## src/rtl/alu_seq_pkg.sv

```systemverilog
// Shared opcode codes and flag-register layout for the sequential ALU.
package alu_seq_pkg;

    localparam int FLAGS_W = 4;

    localparam int CARRY_FLAG = 0;
    localparam int ZERO_FLAG  = 1;
    localparam int NEG_FLAG   = 2;
    localparam int OVF_FLAG   = 3;

    localparam logic [3:0] ALU_ADD  = 4'd0;
    localparam logic [3:0] ALU_ADC  = 4'd1;
    localparam logic [3:0] ALU_SUB  = 4'd2;
    localparam logic [3:0] ALU_SBB  = 4'd3;
    localparam logic [3:0] ALU_AND  = 4'd4;
    localparam logic [3:0] ALU_OR   = 4'd5;
    localparam logic [3:0] ALU_XOR  = 4'd6;
    localparam logic [3:0] ALU_NOT  = 4'd7;
    localparam logic [3:0] ALU_SHL  = 4'd8;
    localparam logic [3:0] ALU_SHR  = 4'd9;
    localparam logic [3:0] ALU_ROL  = 4'd10;
    localparam logic [3:0] ALU_ROR  = 4'd11;
    localparam logic [3:0] ALU_CMP  = 4'd12;
    localparam logic [3:0] ALU_MUL  = 4'd13;
    localparam logic [3:0] ALU_PASS = 4'd14;
    localparam logic [3:0] ALU_RSVD = 4'd15;

endpackage

```

## src/rtl/alu_seq_if.sv

```systemverilog
// Request/result handshake bundle between the operand source and the ALU.
interface alu_seq_if #(parameter int WIDTH = 8);
    import alu_seq_pkg::*;

    logic                 in_valid;
    logic                 in_ready;
    logic [3:0]           operation;
    logic [WIDTH-1:0]     x;
    logic [WIDTH-1:0]     y;
    logic                 out_valid;
    logic [2*WIDTH-1:0]   out;
    logic [FLAGS_W-1:0]   flags;
    logic                 busy;

    modport master (
        output in_valid, operation, x, y,
        input  in_ready, out_valid, out, flags, busy
    );

    modport slave (
        input  in_valid, operation, x, y,
        output in_ready, out_valid, out, flags, busy
    );

endinterface

```

## src/rtl/alu_mul_seq.sv

```systemverilog
// Iterative unsigned shift-add multiplier; the last partial sum is presented
// combinationally alongside done so the caller can capture it on that edge.
module alu_mul_seq #(
    parameter int WIDTH = 8
) (
    input  logic               clock,
    input  logic               reset,
    input  logic               start,
    input  logic [WIDTH-1:0]   x,
    input  logic [WIDTH-1:0]   y,
    output logic               done,
    output logic [2*WIDTH-1:0] product
);
    localparam int CW = $clog2(WIDTH + 1);

    logic [2*WIDTH-1:0] mcand;
    logic [2*WIDTH-1:0] acc;
    logic [WIDTH-1:0]   mplier;
    logic [CW-1:0]      cnt;
    logic [2*WIDTH-1:0] sum;

    assign sum     = acc + (mplier[0] ? mcand : '0);
    assign product = sum;
    assign done    = (cnt == CW'(1));

    always_ff @(posedge clock or negedge reset) begin
        if (!reset) begin
            mcand  <= '0;
            acc    <= '0;
            mplier <= '0;
            cnt    <= '0;
        end else if (start) begin
            mcand  <= {{WIDTH{1'b0}}, x};
            acc    <= '0;
            mplier <= y;
            cnt    <= CW'(WIDTH);
        end else if (cnt != '0) begin
            acc    <= sum;
            mcand  <= mcand << 1;
            mplier <= mplier >> 1;
            cnt    <= cnt - CW'(1);
        end
    end

endmodule

```

## src/rtl/alu_seq.sv

```systemverilog
// Registered ALU: single-cycle ops finish on the accepting edge, MUL runs
// WIDTH cycles in the multiplier while the request side is held off.
module alu_seq
    import alu_seq_pkg::*;
#(
    parameter int WIDTH  = 8,
    parameter int MUL_EN = 1
) (
    input  logic     clock,
    input  logic     reset,
    alu_seq_if.slave bus
);
    localparam logic [0:0] S_IDLE = 1'b0;
    localparam logic [0:0] S_MUL  = 1'b1;

    logic [0:0]         state;
    logic [2*WIDTH-1:0] out_q;
    logic [FLAGS_W-1:0] flags_q;
    logic               out_valid_q;

    logic               accept, is_mul, mul_done;
    logic [2*WIDTH-1:0] product;
    logic [WIDTH:0]     r, xa, ya;
    logic               cin, c, v, wr_out, wr_flags;
    logic [FLAGS_W-1:0] nf, mul_flags;

    assign bus.in_ready  = (state == S_IDLE);
    assign bus.busy      = (state == S_MUL);
    assign bus.out       = out_q;
    assign bus.flags     = flags_q;
    assign bus.out_valid = out_valid_q;

    assign accept = bus.in_valid && bus.in_ready;
    assign is_mul = (MUL_EN != 0) && (bus.operation == ALU_MUL);
    assign cin    = flags_q[CARRY_FLAG];
    assign xa     = {1'b0, bus.x};
    assign ya     = {1'b0, bus.y};

    generate
        if (MUL_EN != 0) begin : g_mul
            alu_mul_seq #(.WIDTH(WIDTH)) u_mul (
                .clock   (clock),
                .reset   (reset),
                .start   (accept && is_mul),
                .x       (bus.x),
                .y       (bus.y),
                .done    (mul_done),
                .product (product)
            );
        end else begin : g_no_mul
            assign mul_done = 1'b0;
            assign product  = '0;
        end
    endgenerate

    // Carry/borrow lands in r[WIDTH] for the arithmetic ops.
    always_comb begin
        r        = '0;
        c        = 1'b0;
        v        = 1'b0;
        wr_out   = 1'b1;
        wr_flags = 1'b1;
        case (bus.operation)
            ALU_ADD, ALU_ADC: begin
                r = xa + ya + ((bus.operation == ALU_ADC) ? {{WIDTH{1'b0}}, cin} : '0);
                c = r[WIDTH];
                v = (bus.x[WIDTH-1] == bus.y[WIDTH-1]) && (r[WIDTH-1] != bus.x[WIDTH-1]);
            end
            ALU_SUB, ALU_SBB, ALU_CMP: begin
                r = xa - ya - ((bus.operation == ALU_SBB) ? {{WIDTH{1'b0}}, cin} : '0);
                c = r[WIDTH];
                v = (bus.x[WIDTH-1] != bus.y[WIDTH-1]) && (r[WIDTH-1] != bus.x[WIDTH-1]);
                wr_out = (bus.operation != ALU_CMP);
            end
            ALU_AND:  r = xa & ya;
            ALU_OR:   r = xa | ya;
            ALU_XOR:  r = xa ^ ya;
            ALU_NOT:  r = {1'b0, ~bus.x};
            ALU_SHL: begin
                r = {1'b0, bus.x[WIDTH-2:0], 1'b0};
                c = bus.x[WIDTH-1];
            end
            ALU_SHR: begin
                r = {2'b00, bus.x[WIDTH-1:1]};
                c = bus.x[0];
            end
            ALU_ROL: begin
                r = {1'b0, bus.x[WIDTH-2:0], cin};
                c = bus.x[WIDTH-1];
            end
            ALU_ROR: begin
                r = {1'b0, cin, bus.x[WIDTH-1:1]};
                c = bus.x[0];
            end
            ALU_PASS: r = ya;
            default: begin
                wr_out   = 1'b0;
                wr_flags = 1'b0;
            end
        endcase
        nf = {v, r[WIDTH-1], (r[WIDTH-1:0] == '0), c};
    end

    assign mul_flags = {(product[2*WIDTH-1:WIDTH] != '0), product[2*WIDTH-1],
                        (product == '0), 1'b0};

    always_ff @(posedge clock or negedge reset) begin
        if (!reset) begin
            state       <= S_IDLE;
            out_q       <= '0;
            flags_q     <= '0;
            out_valid_q <= 1'b0;
        end else begin
            out_valid_q <= 1'b0;
            if (state == S_IDLE) begin
                if (accept) begin
                    if (is_mul) begin
                        state <= S_MUL;
                    end else begin
                        out_valid_q <= 1'b1;
                        if (wr_out)   out_q   <= {{WIDTH{1'b0}}, r[WIDTH-1:0]};
                        if (wr_flags) flags_q <= nf;
                    end
                end
            end else if (mul_done) begin
                out_q       <= product;
                flags_q     <= mul_flags;
                out_valid_q <= 1'b1;
                state       <= S_IDLE;
            end
        end
    end

endmodule
```

## src/flat_wrapper.sv

```systemverilog
// flat-port wrapper written by rule: the top's interface ports become plain ports
module alu_seq_flat import alu_seq_pkg::*;
#(
    parameter int WIDTH  = 8,
    parameter int MUL_EN = 1
)
  (clock, reset, bus_in_valid, bus_operation, bus_x, bus_y, bus_in_ready, bus_out_valid, bus_out, bus_flags, bus_busy);
  alu_seq_if #(.WIDTH(WIDTH)) bus_i ();
  input  logic clock;
  input  logic reset;
  input wire logic [$bits(bus_i.in_valid)-1:0] bus_in_valid;
  input wire logic [$bits(bus_i.operation)-1:0] bus_operation;
  input wire logic [$bits(bus_i.x)-1:0] bus_x;
  input wire logic [$bits(bus_i.y)-1:0] bus_y;
  output wire logic [$bits(bus_i.in_ready)-1:0] bus_in_ready;
  output wire logic [$bits(bus_i.out_valid)-1:0] bus_out_valid;
  output wire logic [$bits(bus_i.out)-1:0] bus_out;
  output wire logic [$bits(bus_i.flags)-1:0] bus_flags;
  output wire logic [$bits(bus_i.busy)-1:0] bus_busy;
  assign bus_i.in_valid = bus_in_valid;
  assign bus_i.operation = bus_operation;
  assign bus_i.x = bus_x;
  assign bus_i.y = bus_y;
  assign bus_in_ready = bus_i.in_ready;
  assign bus_out_valid = bus_i.out_valid;
  assign bus_out = bus_i.out;
  assign bus_flags = bus_i.flags;
  assign bus_busy = bus_i.busy;
  alu_seq #(.WIDTH(WIDTH), .MUL_EN(MUL_EN)) u_core (.clock(clock), .reset(reset), .bus(bus_i));
endmodule
```

## config.mk

```make
export PLATFORM = asap7
export DESIGN_NAME = alu_seq_flat
export DESIGN_NICKNAME = d
export VERILOG_FILES = /design/src/rtl/alu_seq_pkg.sv /design/src/rtl/alu_seq_if.sv /design/src/rtl/alu_mul_seq.sv /design/src/rtl/alu_seq.sv /design/src/flat_wrapper.sv
export SDC_FILE = /design/constraint.sdc
export NUM_CORES = 1
export LEC_CHECK = 0
export ABC_AREA = 1
export BUFFER_PORTS_ARGS = -buffer_cell BUFx4_ASAP7_75t_R
export CORE_MARGIN = 1
export CORE_UTILIZATION = 25
export CORNER = TC
export CTS_CLUSTER_SIZE = 12
export DETAILED_ROUTE_END_ITERATION = 12
export GPL_ROUTABILITY_DRIVEN = 1
export GPL_TIMING_DRIVEN = 0
export MAX_ROUTING_LAYER = M5
export PLACE_DENSITY_LB_ADDON = 0.25
export SKIP_LAST_GASP = 1
export SLEW_MARGIN = 20
export SYNTH_ARGS = -nofsm -noshare
export SYNTH_HDL_FRONTEND = slang
export SYNTH_SLANG_ARGS = --single-unit
```

## constraint.sdc

```tcl
# times in ps, capacitances in fF
create_clock -name clock -period 543 [get_ports clock]
set_input_delay 27.15 -clock clock [delete_from_list [all_inputs] [get_ports clock]]
set_output_delay 27.15 -clock clock [all_outputs]
set_load 10 [all_outputs]
```

---- Yosys cells after proc, flatten, opt, wreduce, memory -nomap -nowiden ----
Index checks and enable logic that the tools add are counted.
storage, ports and cells
  logic and storage cells ................. 96
  register bits ........................... 66
  output and inout bits ................... 23
  input port bits ......................... 23
operators by class
  add/subtract/negate cells ............... 6
  equality and inequality tests ........... 22
  mux-type cells .......................... 34
  reduce and logical (&&, ||, !) cells .... 21
  bitwise operators ....................... 5
operators with widths
  operator                                                         number
  16-bit 2-to-1 mux                                                10
  8-bit one-hot mux with 11 select lines                           1
  4-bit == test, second input constant                             7
  4-bit 2-to-1 mux                                                 7
  16-bit adder                                                     1
  4-bit by 3-bit == test with 1-bit output, second input constant  4
  16-bit logical NOT                                               1
  8-bit 2-to-1 mux                                                 2
  14-bit OR reduction                                              1
  1-bit 2-to-1 mux                                                 11
  11-bit OR reduction                                              1
  8-bit by 8-bit adder with 9-bit output                           1
  9-bit by 1-bit adder with 9-bit output                           1
  8-bit by 8-bit subtractor with 9-bit output                      1
  9-bit by 1-bit subtractor with 9-bit output                      1
  8-bit AND                                                        1
  4-bit by 1-bit == test with 1-bit output, second input constant  2
  4-bit by 2-bit == test with 1-bit output, second input constant  2
  8-bit logical NOT                                                1
  8-bit inverter                                                   1
  8-bit bitwise OR                                                 1
  4-bit AND reduction                                              2
  2-bit nonzero test                                               4
  8-bit nonzero test                                               1
  other kinds (15)                                                 23

---- Depth between registers and ports, before layout ----
Gate-level depths: netlist of the first run.
  depth after elaboration ................. 10
  depth in mapped cells ................... 19
  gate-level depth less buffers ........... 19

---- Modules after synthesis ----
From an unflattened synthesis of the first run, not the netlist that was laid out.
second synthesis, totals
  cells, all modules ...................... 786
  area, all modules ....................... 97.044 um^2
modules (own cells, without submodules)
  module       area an instance (um^2)  times used  cells each  seq. area each (um^2)
  alu_mul_seq  51.190                   1           380         16.680
  alu_seq      45.854                   1           406         8.340

---- Worst setup path after synthesis of the first run ----
No wires, ideal clock.
  kind .................................... reg2reg
  from .................................... register u_core.flags_q[0], in the netlist u_core.bus.flags[0]
  to ...................................... register u_core.flags_q[2], in the netlist u_core.bus.flags[2]
  arrival ................................. 384.8 ps
  stages on the path, launching flop included .. 15
  data required time ...................... 514.6 ps
  buffers on the path ..................... 0
  setup time .............................. 28.4 ps
  slack ................................... 129.8 ps
  clock period less this slack ............ 413.2 ps
  path through ............................ DFFASRHQNx1 -> OR3x1 -> FAx1 -> INVx1 -> FAx1 -> OAI21x1 -> NOR2x1 -> NOR2x1 -> OAI21x1 -> AND2x2 -> NOR2x1 -> OAI21x1 -> AOI21x1 -> OR2x2 -> AOI22x1
between the ends
  cells in the longest elaborated chain, start to end .. 7
  elaborated cells on any way between the ends .. 9
  classes of those cells .................. 2 x add/sub; 7 x mux
ends and longest elaborated chain
  what                                                                                                   RTL line                      RTL
  start, declared                                                                                        alu_seq.sv:18                 logic [FLAGS_W-1:0] flags_q;
  start signal, assigned                                                                                 alu_seq.sv:122                if (wr_flags) flags_q <= nf;
  start signal, assigned                                                                                 alu_seq.sv:127                flags_q <= mul_flags;
  1-bit 2-to-1 mux, on equally long branches                                                             alu_seq.sv:70, alu_seq.sv:65
  9-bit by 1-bit subtractor with 9-bit output or 9-bit by 1-bit adder with 9-bit output (tied branches)  alu_seq.sv:70, alu_seq.sv:65
  8-bit one-hot mux with 11 select lines (*)                                                             alu_seq.sv:63                 case (bus.operation)
  4-bit 2-to-1 mux (*)                                                                                   alu_seq.sv:122
  4-bit 2-to-1 mux (*)                                                                                   alu_seq.sv:117                if (is_mul) begin
  4-bit 2-to-1 mux (*)                                                                                   alu_seq.sv:116                if (accept) begin
  4-bit 2-to-1 mux (*)                                                                                   alu_seq.sv:115                if (state == S_IDLE) begin
Mark *: on every way between the ends. The rest lies on a longest branch, timed or not. The select of a mux whose other input is x is not followed.
A chain may end at the register's enable or synchronous reset.

---- Final worst setup path of the first run ----
Ends and elaborated chain as after synthesis.

==> run_results.csv, run 1 <==
group,metric,value,unit
pwr,powerDensity,9200,nW/um^2
final_layout,stdcell_area,98.4,sq um
hold_path,hold_path.startpoint,"bus_y[1]",
final_layout,area_growth,15.7,%
drt,avgViaCountPerCell,6.53,
setup_path,r2r_cells,14,
timing,setup_viol,0,
logic_synthesis,synth_cell_types,43,
logic_synthesis,synthCells,686,
final_layout,n_fill_cell,1663,
logic_synthesis,yosys.area.top_type,"DFFASRHQNx1",
timing,fin_tns_setup,0,ps
timing,setup_ws,91.2,ps
drt,wirelength,2.09,mm
grt,grt_max_degree,67,
floorplan,dieArea,418,sq um
final_layout,drive_gt1_frac,0.233,
setup_path,r2r-end,"u_core.bus.flags[2]",
grt,grt_pass1_wl,3.20,mm
floorplan,ios,46,
floorplan,die_x,20.4,um
run,drv_cap,0,
timing,finClkSkew,6.95,ps
drt,vias,6188,
logic_synthesis,yosys_warnings,1,
pwr,peakVddDrop,2200,uV
final_layout,diodes,0,
final_layout,final_nets,835,
logic_synthesis,async_flop_share,1.00,
place,gp_congestion,0.606,
floorplan,row_count,68,
setup_path,critPathRequiredTime,594,ps
logic_synthesis,synth_area_leaders,"DFFASRHQNx1 29%, INVx1 6.7%, NAND2x1 6.3%",
grt,grt_pass1_vias,5699,
grt,overflow,0,
timing,fin_crit,452,ps
timing,tightest_slew,196,ps
logic_synthesis,ys.flop_type,"DFFASRHQNx1",
clock_tree,clock-sinks,66,
timing,timing_hold_violations_final,0,
logic_synthesis,synth_area,85.0,sq um
setup_path,end_kind,"flip-flop",
setup_path,crit_fanout,6,
setup_path,arrival,502,ps
drt,drtPass1Iterations,4,
setup_path,cp-startpoint,"u_core.bus.flags[0]",
timing,rsz0062_at_grt,"no",
pwr,p_leak,68.3,nW
clock_tree,clockBufferDepth,2,
grt,grt.total_usage,0.0821,
place,hpwl,1.67,mm
status,outcome,"completed",
hold_path,min_path_type,"in -> reg",
clock_tree,path_clk_slew,29,ps
setup_path,worstSetupPathType,"reg -> reg",
timing,holdWs,7.19,ps
logic_synthesis,synth-seq-cells,66,
timing,max_freq,2210,MHz
setup_path,crit_end,"u_core.bus.flags[2]",
floorplan,dieHeight,20.4,um
drt,ant_nets,0,
setup_path,r2r_slack,91,ps
timing,period_share,0.832,
drt,drt_iter0_drc,162,
clock_tree,root_buffer,"BUFx4",
floorplan,core_area,338,sq um
logic_synthesis,synth_top_area_frac,0.294,
timing,max_slew_margin,0.386,
logic_synthesis,synth_seq_area_share,0.294,
drt,drc,0,
clock_tree,clkLatencyLatePin,67,ps
logic_synthesis,syn_area_per_cell,0.124,sq um
place,dpl_cell_area,96.0,sq um
timing,slew_viol_final,0,
place,port_buffers,41,
place,post-place-ws,86.9,ps
clock_tree,cts_tree,"built",
clock_tree,htreeDepth,3,
setup_path,cp-start-kind,"flip-flop",
setup_path,regToRegStartpoint,"u_core.bus.flags[0]",
clock_tree,cts-buffers-inserted,9,
floorplan,start_util,0.252,
drt,routedWlPerCell,2.21,um
what timing repair did:
| item | CTS | global route |
|---|---|---|
| setup buffers | 0 | 0 |
| endpoints found under the hold margin | 63 | 1 |
| hold buffers | 3 | 1 |
| gates resized for setup | 0 | 0 |
cell type report:
cell class | count | area [sq um] | share of cell area
Sequential cell | 66 | 25.0 | 0.254
Multi-Input combinational cell | 460 | 51.5 | 0.524
Clock inverter | 6 | 0.977 | 0.00993
Clock buffer | 10 | 1.12 | 0.0114
Timing Repair Buffer | 45 | 4.48 | 0.0455
Tap cell | 136 | 3.97 | 0.0403
Inverter | 136 | 6.12 | 0.0622
Buffer | 23 | 2.30 | 0.0234
Tie cell | 66 | 2.89 | 0.0293
per-layer routing:
metal  GRT usage  routed length [um]  vias to the layer above  share of wire
M1             -                   -                     2430              -
M2         0.157                 936                     3538           0.45
M3         0.126                1030                      195           0.49
M4        0.0126                  90                       25          0.043
M5        0.0107                  32                        0          0.015
M6             -                   0                        0              0
M7             -                   0                        -              0
cell usage in the layout (no fill, tap or decap), types with 3 or more instances in the layout:
cell	n
NAND2x1	61
AOI221x1	5
AND2x4	4
OR2x2	5
OAI22x1	3
INVx2	5
AND3x1	26
INVx4	3
TIEHIx1	66
AO22x1	29
OR4x1	3
NOR2x2	9
XNOR2x2	4
AND2x2	28
OR3x1	16
AOI21x1	35
BUFx4	50
NOR3x1	4
AO21x1	34
FAx1	5
BUFx2	22
AO221x1	18
NAND2x2	5
AOI22x1	5
AO32x1	13
XOR2x2	26
OAI21x1	30
INVx1	130
BUFx12f	3
NOR2x1	61
DFFASRHQNx1	66
OA21x2	10
NAND3x1	8
flip-flops by register name, indices dropped and copies added (netlist names):
name and cells:
u_core.g_mul.u_mul.mcand 16, u_core.g_mul.u_mul.acc 16, u_core.bus.busy 1, u_core.g_mul.u_mul.mplier 8, u_core.bus.out 16, u_core.g_mul.u_mul.cnt 4
u_core.bus.out_valid 1, u_core.bus.flags 4
power by group:
part	switching [mW]	internal, mW
Clock	0.0628	0.0435
Combinational	0.348	0.222
Sequential	0.0350	0.194
Total	0.445	0.460
critical path: stages, from the launching register on:
cell and delay, ps:
DFFASRHQNx1 85, OR3x1 44, FAx1 24, INVx1 17
FAx1 43, OAI21x1 27, NOR2x1 21, NOR2x1 23
OAI21x1 23, AND2x2 29, NOR2x1 15, OAI21x1 17
AOI21x1 16, OR2x2 33, AOI22x1 16
cells by family (layout without fill, tap and decap cells):
logic type	after synthesis	count (layout)	synth area share
XOR/XNOR	32	32	0.0607
AND/OR/NAND/NOR	236	236	0.270
adder cells (fa/ha/maj)	7	7	0.0151
buffers and inverters	159	220	0.0991
AO/OA/AOI/OAI	185	185	0.260
flip-flops	66	66	0.294
other	1	66	0.000514
worst min-delay path by stage:
stage                              endpoint  slack (ps)  cells after the start
2_1_floorplan               u_core.bus.busy           6                      0
3_3_place_gp   u_core.g_mul.u_mul.mcand[15]          56                      1
3_5_place_dp   u_core.g_mul.u_mul.mcand[15]          58                      1
4_1_cts        u_core.g_mul.u_mul.mplier[1]           4                      3
5_1_grt         u_core.g_mul.u_mul.mcand[2]           4                      3
6_report       u_core.g_mul.u_mul.mplier[1]           7                      3
synthesized netlist by cell type (8+ instances only):
cell / n
XOR2x2: 26
AOI21x1: 35
NOR2x2: 9
AND3x1: 26
NAND2x1: 61
AO22x1: 29
AO221x1: 18
NOR2x1: 61
OAI21x1: 30
AND2x2: 28
AO21x1: 34
AO32x1: 13
BUFx2: 18
INVx1: 130
OR3x1: 16
OA21x2: 10
DFFASRHQNx1: 66
NAND3x1: 8
metrics by stage:
step,power (mW),util,instances
floorplan,0.701,-,751
global placement,0.807,0.284,928
detailed placement,0.808,0.284,928
CTS,0.914,0.291,947
global route,0.946,0.291,948
finish,0.905,0.291,948
Power figures use the tool's default switching activity.
==> run 2, diff against run 1 <==
--- a/config.mk
+++ b/config.mk
@@ -5,7 +5,7 @@
 export SDC_FILE = /design/constraint.sdc
 export NUM_CORES = 1
 export LEC_CHECK = 0
-export ABC_AREA = 1
+export ABC_AREA = 0
 export BUFFER_PORTS_ARGS = -buffer_cell BUFx4_ASAP7_75t_R
 export CORE_MARGIN = 1
 export CORE_UTILIZATION = 25
==> constraint.sdc (replaced) <==
# times in ps, capacitances in fF
create_clock -name clock -period 370 [get_ports clock]
set_input_delay 18.5 -clock clock [delete_from_list [all_inputs] [get_ports clock]]
set_output_delay 18.5 -clock clock [all_outputs]
set_load 10 [all_outputs]
==> run_results.csv, run 2 <==
group,metric,value,unit
logic_synthesis,synth_seq_area_share,0.279,
logic_synthesis,yosysMostFrequentCell,"INVx1",
drt,drt_iter0_drc,194,
logic_synthesis,synth_top_area_frac,0.279,
floorplan,dieArea,438,sq um
final_layout,regArea,25.0,sq um
hold_path,min_path_type,"in -> reg",
floorplan,core_area,352,sq um
timing,timing_hold_violations_final,0,
floorplan,die_x,20.9,um
place,post-place-ws,-177,ps
pwr,peakVddDrop,3580,uV
timing,slew_viol_final,0,
logic_synthesis,syn_area_per_cell,0.131,sq um
drt,wl_m3,1.18,mm
final_layout,n_fill_cell,1671,
drt,wl_m2,1.09,mm
final_layout,multi_input_area,56.5,sq um
drt,vias,7231,
logic_synthesis,async_flop_share,1.00,
grt,grt_max_degree,57,
grt,grt_pass1_wl,3.62,mm
logic_synthesis,synthTopCellsByCount,"75 x INVx1, 66 x DFFASRHQNx1, 53 x BUFx2",
setup_path,cp-start-kind,"flip-flop",
final_layout,final_nets,858,
pwr,p_leak,80.0,nW
timing,max_freq,1990,MHz
setup_path,worstSetupPathType,"reg -> reg",
clock_tree,cts_tree,"built",
drt,drc,0,
final_layout,final_common_cell,"INVx1",
floorplan,dieHeight,20.9,um
final_layout,area_growth,18.0,%
timing,tightest_slew,169,ps
logic_synthesis,yosys.area.top_type,"DFFASRHQNx1",
timing,fin_tns_setup,-1508,ps
place,dp.cells,923,
drt,avgViaCountPerCell,7.43,
run,drv_cap,0,
clock_tree,path_clk_slew,24,ps
pwr,power.total,1.54,mW
clock_tree,clkLatencyLatePin,66,ps
status,violations,"setup timing",
floorplan,ios,46,
timing,setup_ws,-133,ps
logic_synthesis,ys.flop_type,"DFFASRHQNx1",
pwr,powerDensity,14600,nW/um^2
final_layout,drive_gt1_frac,0.395,
logic_synthesis,synth_area_leaders,"DFFASRHQNx1 28%, XNOR2x2 7.5%, OAI22x1 5.9%",
final_layout,diodes,0,
grt,grt.total_usage,0.0864,
timing,max_slew_margin,0.472,
drt,routedWlPerCell,2.48,um
setup_path,critPathRequiredTime,419,ps
clock_tree,htreeDepth,3,
clock_tree,clock-sinks,66,
logic_synthesis,synthCells,684,
logic_synthesis,synth_area,89.6,sq um
logic_synthesis,yosys_warnings,1,
final_layout,final_cells,973,
drt,wirelength,2.41,mm
drt,routed-wl-m4,117,um
grt,overflow,0,
logic_synthesis,synth-seq-cells,66,
drt,ant_nets,0,
timing,setup_viol,22,
grt,grt_pass1_vias,6274,
clock_tree,clockBufferDepth,2,
drt,drtPass1Iterations,4,
place,gp_congestion,0.625,
final_layout,layout_common_cells,"74 x INVx1, 66 x DFFASRHQNx1, 66 x TIEHIx1",
timing,rsz0062_at_grt,"yes",
setup_path,end_kind,"flip-flop",
floorplan,start_util,0.254,
setup_path,crit_fanout,3,
place,hpwl,1.81,mm
clock_tree,root_buffer,"BUFx4",
place,port_buffers,36,
status,outcome,"complete, but fails checks",
timing,fin_crit,503,ps
timing,finClkSkew,5.26,ps
clock_tree,cts-buffers-inserted,9,
timing,period_share,1.36,
floorplan,row_count,69,
setup_path,arrival,552,ps
logic_synthesis,synth_cell_types,41,
run 2: where the power goes:
group / switching, mW / total, mW / internal, mW
Combinational: 0.602 / 1.04 / 0.441
Sequential: 0.0586 / 0.345 / 0.287
Clock: 0.0911 / 0.155 / 0.0643
Total: 0.752 / 1.54 / 0.792
run 2: final timing paths:
| check | start | end | slack (ps) | depth (start not counted) |
|---|---|---|---|---|
| min reg2reg | u_core.g_mul.u_mul.mcand[15] | u_core.g_mul.u_mul.mcand[15] | 56 | 1 |
| min in group asynchronous | reset | u_core.bus.out[8] | 2 | 3 |
| max | u_core.bus.flags[0] | u_core.bus.flags[1] | -133 | 16 |
| max in group asynchronous | reset | u_core.g_mul.u_mul.mcand[10] | 289 | 4 |
| min | bus_in_valid | u_core.bus.out_valid | 2 | 4 |
| max reg2reg | u_core.bus.flags[0] | u_core.bus.flags[1] | -133 | 16 |
run 2: area by class of cell:
| class | instances | area share |
|---|---|---|
| buffer | 61 | 0.0499 |
| clock buffer | 10 | 0.0106 |
| clock inverter | 6 | 0.00745 |
| inverter | 75 | 0.0313 |
| multi-input combinational | 480 | 0.534 |
| sequential | 66 | 0.237 |
| tap | 138 | 0.0381 |
| tie | 66 | 0.0273 |
| timing repair buffer | 71 | 0.0642 |
run 2: timing repair:
item | 4_1_cts | 5_1_grt
pin swaps | 26 | 15
endpoints found under the setup margin | 24 | 31
hold endpoints to repair | 75 | 1
hold buffers | 12 | 1
gates resized for setup | 8 | 4
cloned | 0 | 0
setup buffers | 17 | 5
run 2: critical path, cell delays in order, from the launching register on:
cell and delay (ps):
DFFASRHQNx1 67, BUFx3 27, OR5x1 43, AND3x2 27, INVx1 12, MAJx2 23
OA21x2 23, FAx1 20, INVx1 20, MAJx2 27, MAJx2 24, XNOR2x2 34
AO221x1 30, AOI21x1 20, AND4x1 32, AO32x1 29, AO31x2 27
run 2: routing by layer:
layer  share of wire  vias to the layer above  global-route usage
M1                 -                     2652                   -
M2              0.45                     4225               0.170
M3              0.49                      320               0.133
M4             0.049                       34             0.00912
M5             0.011                        0             0.00950
M6                 0                        0                   -
M7                 0                        -                   -
run 2: kinds of logic (layout without fill, tap and decap cells):
group | count (synthesis) | count (layout) | share of synthesized area
AO/OA/AOI/OAI | 217 | 217 | 0.302
AND/OR/NAND/NOR | 192 | 192 | 0.202
buffers and inverters | 137 | 223 | 0.0902
flip-flops | 66 | 66 | 0.279
XOR/XNOR | 54 | 54 | 0.0969
adder cells (fa/ha/maj) | 17 | 17 | 0.0290
other | 1 | 66 | 0.000488
run 2: stage by stage:
stage	utilization	cell area (sq um)	hold WS, ps
final	0.300	106	1.94
after global routing	0.300	106	0.470
after CTS	0.298	105	0.819
after detailed placement	0.286	101	56.8
after global placement	0.286	101	55.7
after floorplan	-	93.0	-2.66
==> run 3, diff against run 2 <==
--- a/config.mk
+++ b/config.mk
@@ -12,7 +12,6 @@
 export CORNER = TC
 export CTS_CLUSTER_SIZE = 12
 export DETAILED_ROUTE_END_ITERATION = 12
-export GPL_ROUTABILITY_DRIVEN = 1
 export GPL_TIMING_DRIVEN = 0
 export MAX_ROUTING_LAYER = M5
 export PLACE_DENSITY_LB_ADDON = 0.25
==> constraint.sdc (replaced) <==
# times in ps, capacitances in fF
create_clock -name clock -period 570 [get_ports clock]
set_input_delay 28.5 -clock clock [delete_from_list [all_inputs] [get_ports clock]]
set_output_delay 28.5 -clock clock [all_outputs]
set_load 10 [all_outputs]
==> run_results.csv, run 3 (synthesis gave the netlist of run 2 again) <==
group,metric,value,unit
drt,drtPass1Iterations,4,
grt,overflow,0,
final_layout,final_nets,831,
final_layout,diodes,0,
floorplan,core_area,352,sq um
drt,wirelength,2.34,mm
final_layout,area_growth,14.1,%
place,hpwl,1.79,mm
drt,avgViaCountPerCell,7.41,
clock_tree,cts_tree,"built",
final_layout,drive_gt1_frac,0.368,
drt,wl_m3,1.16,mm
pwr,combPwrFrac,0.664,
timing,fin_tns_setup,0,ps
timing,tightest_slew,185,ps
setup_path,crit_fanout,5,
place,dpl_cell_area,100,sq um
timing,holdWs,3.03,ps
drt,vias,7003,
hold_path,min_path_type,"in -> reg",
final_layout,final_util,0.290,
floorplan,row_count,69,
drt,top_layer,"M5",
timing,fin_crit,545,ps
setup_path,end_kind,"flip-flop",
drt,wl_m2,1.03,mm
place,port_buffers,36,
floorplan,die_x,20.9,um
clock_tree,clockBufferDepth,2,
timing,max_slew_margin,0.423,
pwr,peakVddDrop,2750,uV
place,gp_congestion,0.632,
grt,grt.total_usage,0.0845,
setup_path,cp-start-kind,"flip-flop",
setup_path,arrival,594,ps
clock_tree,root_buffer,"BUFx4",
pwr,clkPwrFrac,0.101,
pwr,powerDensity,9360,nW/um^2
floorplan,ios,46,
timing,timing_hold_violations_final,0,
setup_path,critPathRequiredTime,619,ps
drt,routed-wl-m4,116,um
clock_tree,clkLatencyLatePin,65,ps
final_layout,stdcell_area,102,sq um
pwr,swShare,0.494,
timing,finClkSkew,4.57,ps
timing,period_share,0.956,
setup_path,worstSetupPathType,"reg -> reg",
clock_tree,htreeDepth,3,
pwr,p_switching,0.472,mW
drt,routedWlPerCell,2.48,um
clock_tree,path_clk_slew,23,ps
pwr,p_leak,74.6,nW
run,drv_cap,0,
clock_tree,clock-sinks,66,
grt,grt_pass1_vias,6145,
timing,max_freq,1830,MHz
floorplan,dieHeight,20.9,um
timing,rsz0062_at_grt,"no",
grt,grt_pass1_wl,3.53,mm
timing,slew_viol_final,0,
drt,drc,0,
final_layout,final_common_cell,"INVx1",
drt,drt_iter0_drc,180,
clock_tree,post_cts.repair.setup_buffers,0,
final_layout,layout_common_cells,"75 x INVx1, 66 x DFFASRHQNx1, 66 x TIEHIx1",
grt,grt_max_degree,67,
status,outcome,"completed",
timing,setup_viol,0,
pwr,p_int,0.484,mW
drt,ant_nets,0,
pwr,seq_power_share,0.235,
floorplan,start_util,0.254,
floorplan,dieArea,438,sq um
clock_tree,cts-buffers-inserted,9,
==> run 3: changes by cell type in the layout (fill, tap and decap cells not counted), moves of 2 or more <==
cell,delta
AO21x2,-2
BUFx3,-20
BUFx12f,-4
AO21x1,+2
BUFx2,-2
==> run 3: power groups by stage <==
stage               Clock [mW]  Sequential [mW]  Combinational, mW
floorplan                    0            0.226              0.527
global placement             0            0.228              0.637
detailed placement           0            0.228              0.639
CTS                     0.0990            0.225              0.639
global route             0.103            0.228              0.664
finish                  0.0968            0.224              0.635
==> run 3: stage by stage <==
| step | power, mW | setup slack [ps] | cells |
|---|---|---|---|
| floorplan | 0.753 | 51.2 | 749 |
| global placement | 0.866 | -8.99 | 923 |
| detailed placement | 0.867 | -10.3 | 923 |
| CTS | 0.963 | 14.6 | 944 |
| global route | 0.995 | 9.37 | 945 |
| finish | 0.957 | 25.0 | 945 |
==> run 3: final cells by class <==
cell class	instances	area [sq um]
Fill cell	1687	250
Sequential cell	66	25.0
Tap cell	138	4.02
Clock inverter	5	0.467
Tie cell	66	2.89
Multi-Input combinational cell	480	56.4
Timing Repair Buffer	44	4.26
Inverter	75	3.28
Clock buffer	10	1.12
Buffer	61	4.74
==> run 3: path summary, 6_finish.rpt <==
| path | slack (ps) | end | cells after the start | from |
|---|---|---|---|---|
| max reg2reg | 25 | u_core.bus.flags[3] | 14 | u_core.bus.flags[0] |
| max | 25 | u_core.bus.flags[3] | 14 | u_core.bus.flags[0] |
| max in group asynchronous | 496 | u_core.g_mul.u_mul.mcand[7] | 3 | reset |
| min in group asynchronous | 17 | u_core.g_mul.u_mul.acc[12] | 3 | reset |
| min | 3 | u_core.g_mul.u_mul.mplier[5] | 2 | bus_y[5] |
| min reg2reg | 55 | u_core.g_mul.u_mul.mcand[15] | 1 | u_core.g_mul.u_mul.mcand[15] |
==> run 3: timing repair <==
action | CTS | global route
hold endpoints to repair | 45 | 1
gates resized for setup | 0 | 1
hold buffers | 7 | 1
setup endpoints to repair | 3 | 1
==> run 3: per-layer routing <==
| layer | global-route usage | up-vias |
|---|---|---|
| M1 | - | 2596 |
| M2 | 0.163 | 4063 |
| M3 | 0.130 | 313 |
| M4 | 0.0106 | 31 |
| M5 | 0.0115 | 0 |
| M6 | - | 0 |
| M7 | - | - |
==> run 3: critical path: stages, from the launching register on <==
cell         delay (ps)
DFFASRHQNx1          79
OR3x1                40
OR3x1                36
FAx1                 23
INVx1                18
FAx1                 54
OR2x2                39
AO21x1               22
AO221x1              30
AO21x1               31
AO21x1               33
AND5x1               44
AO21x1               20
OA31x2               29
OA31x2               29
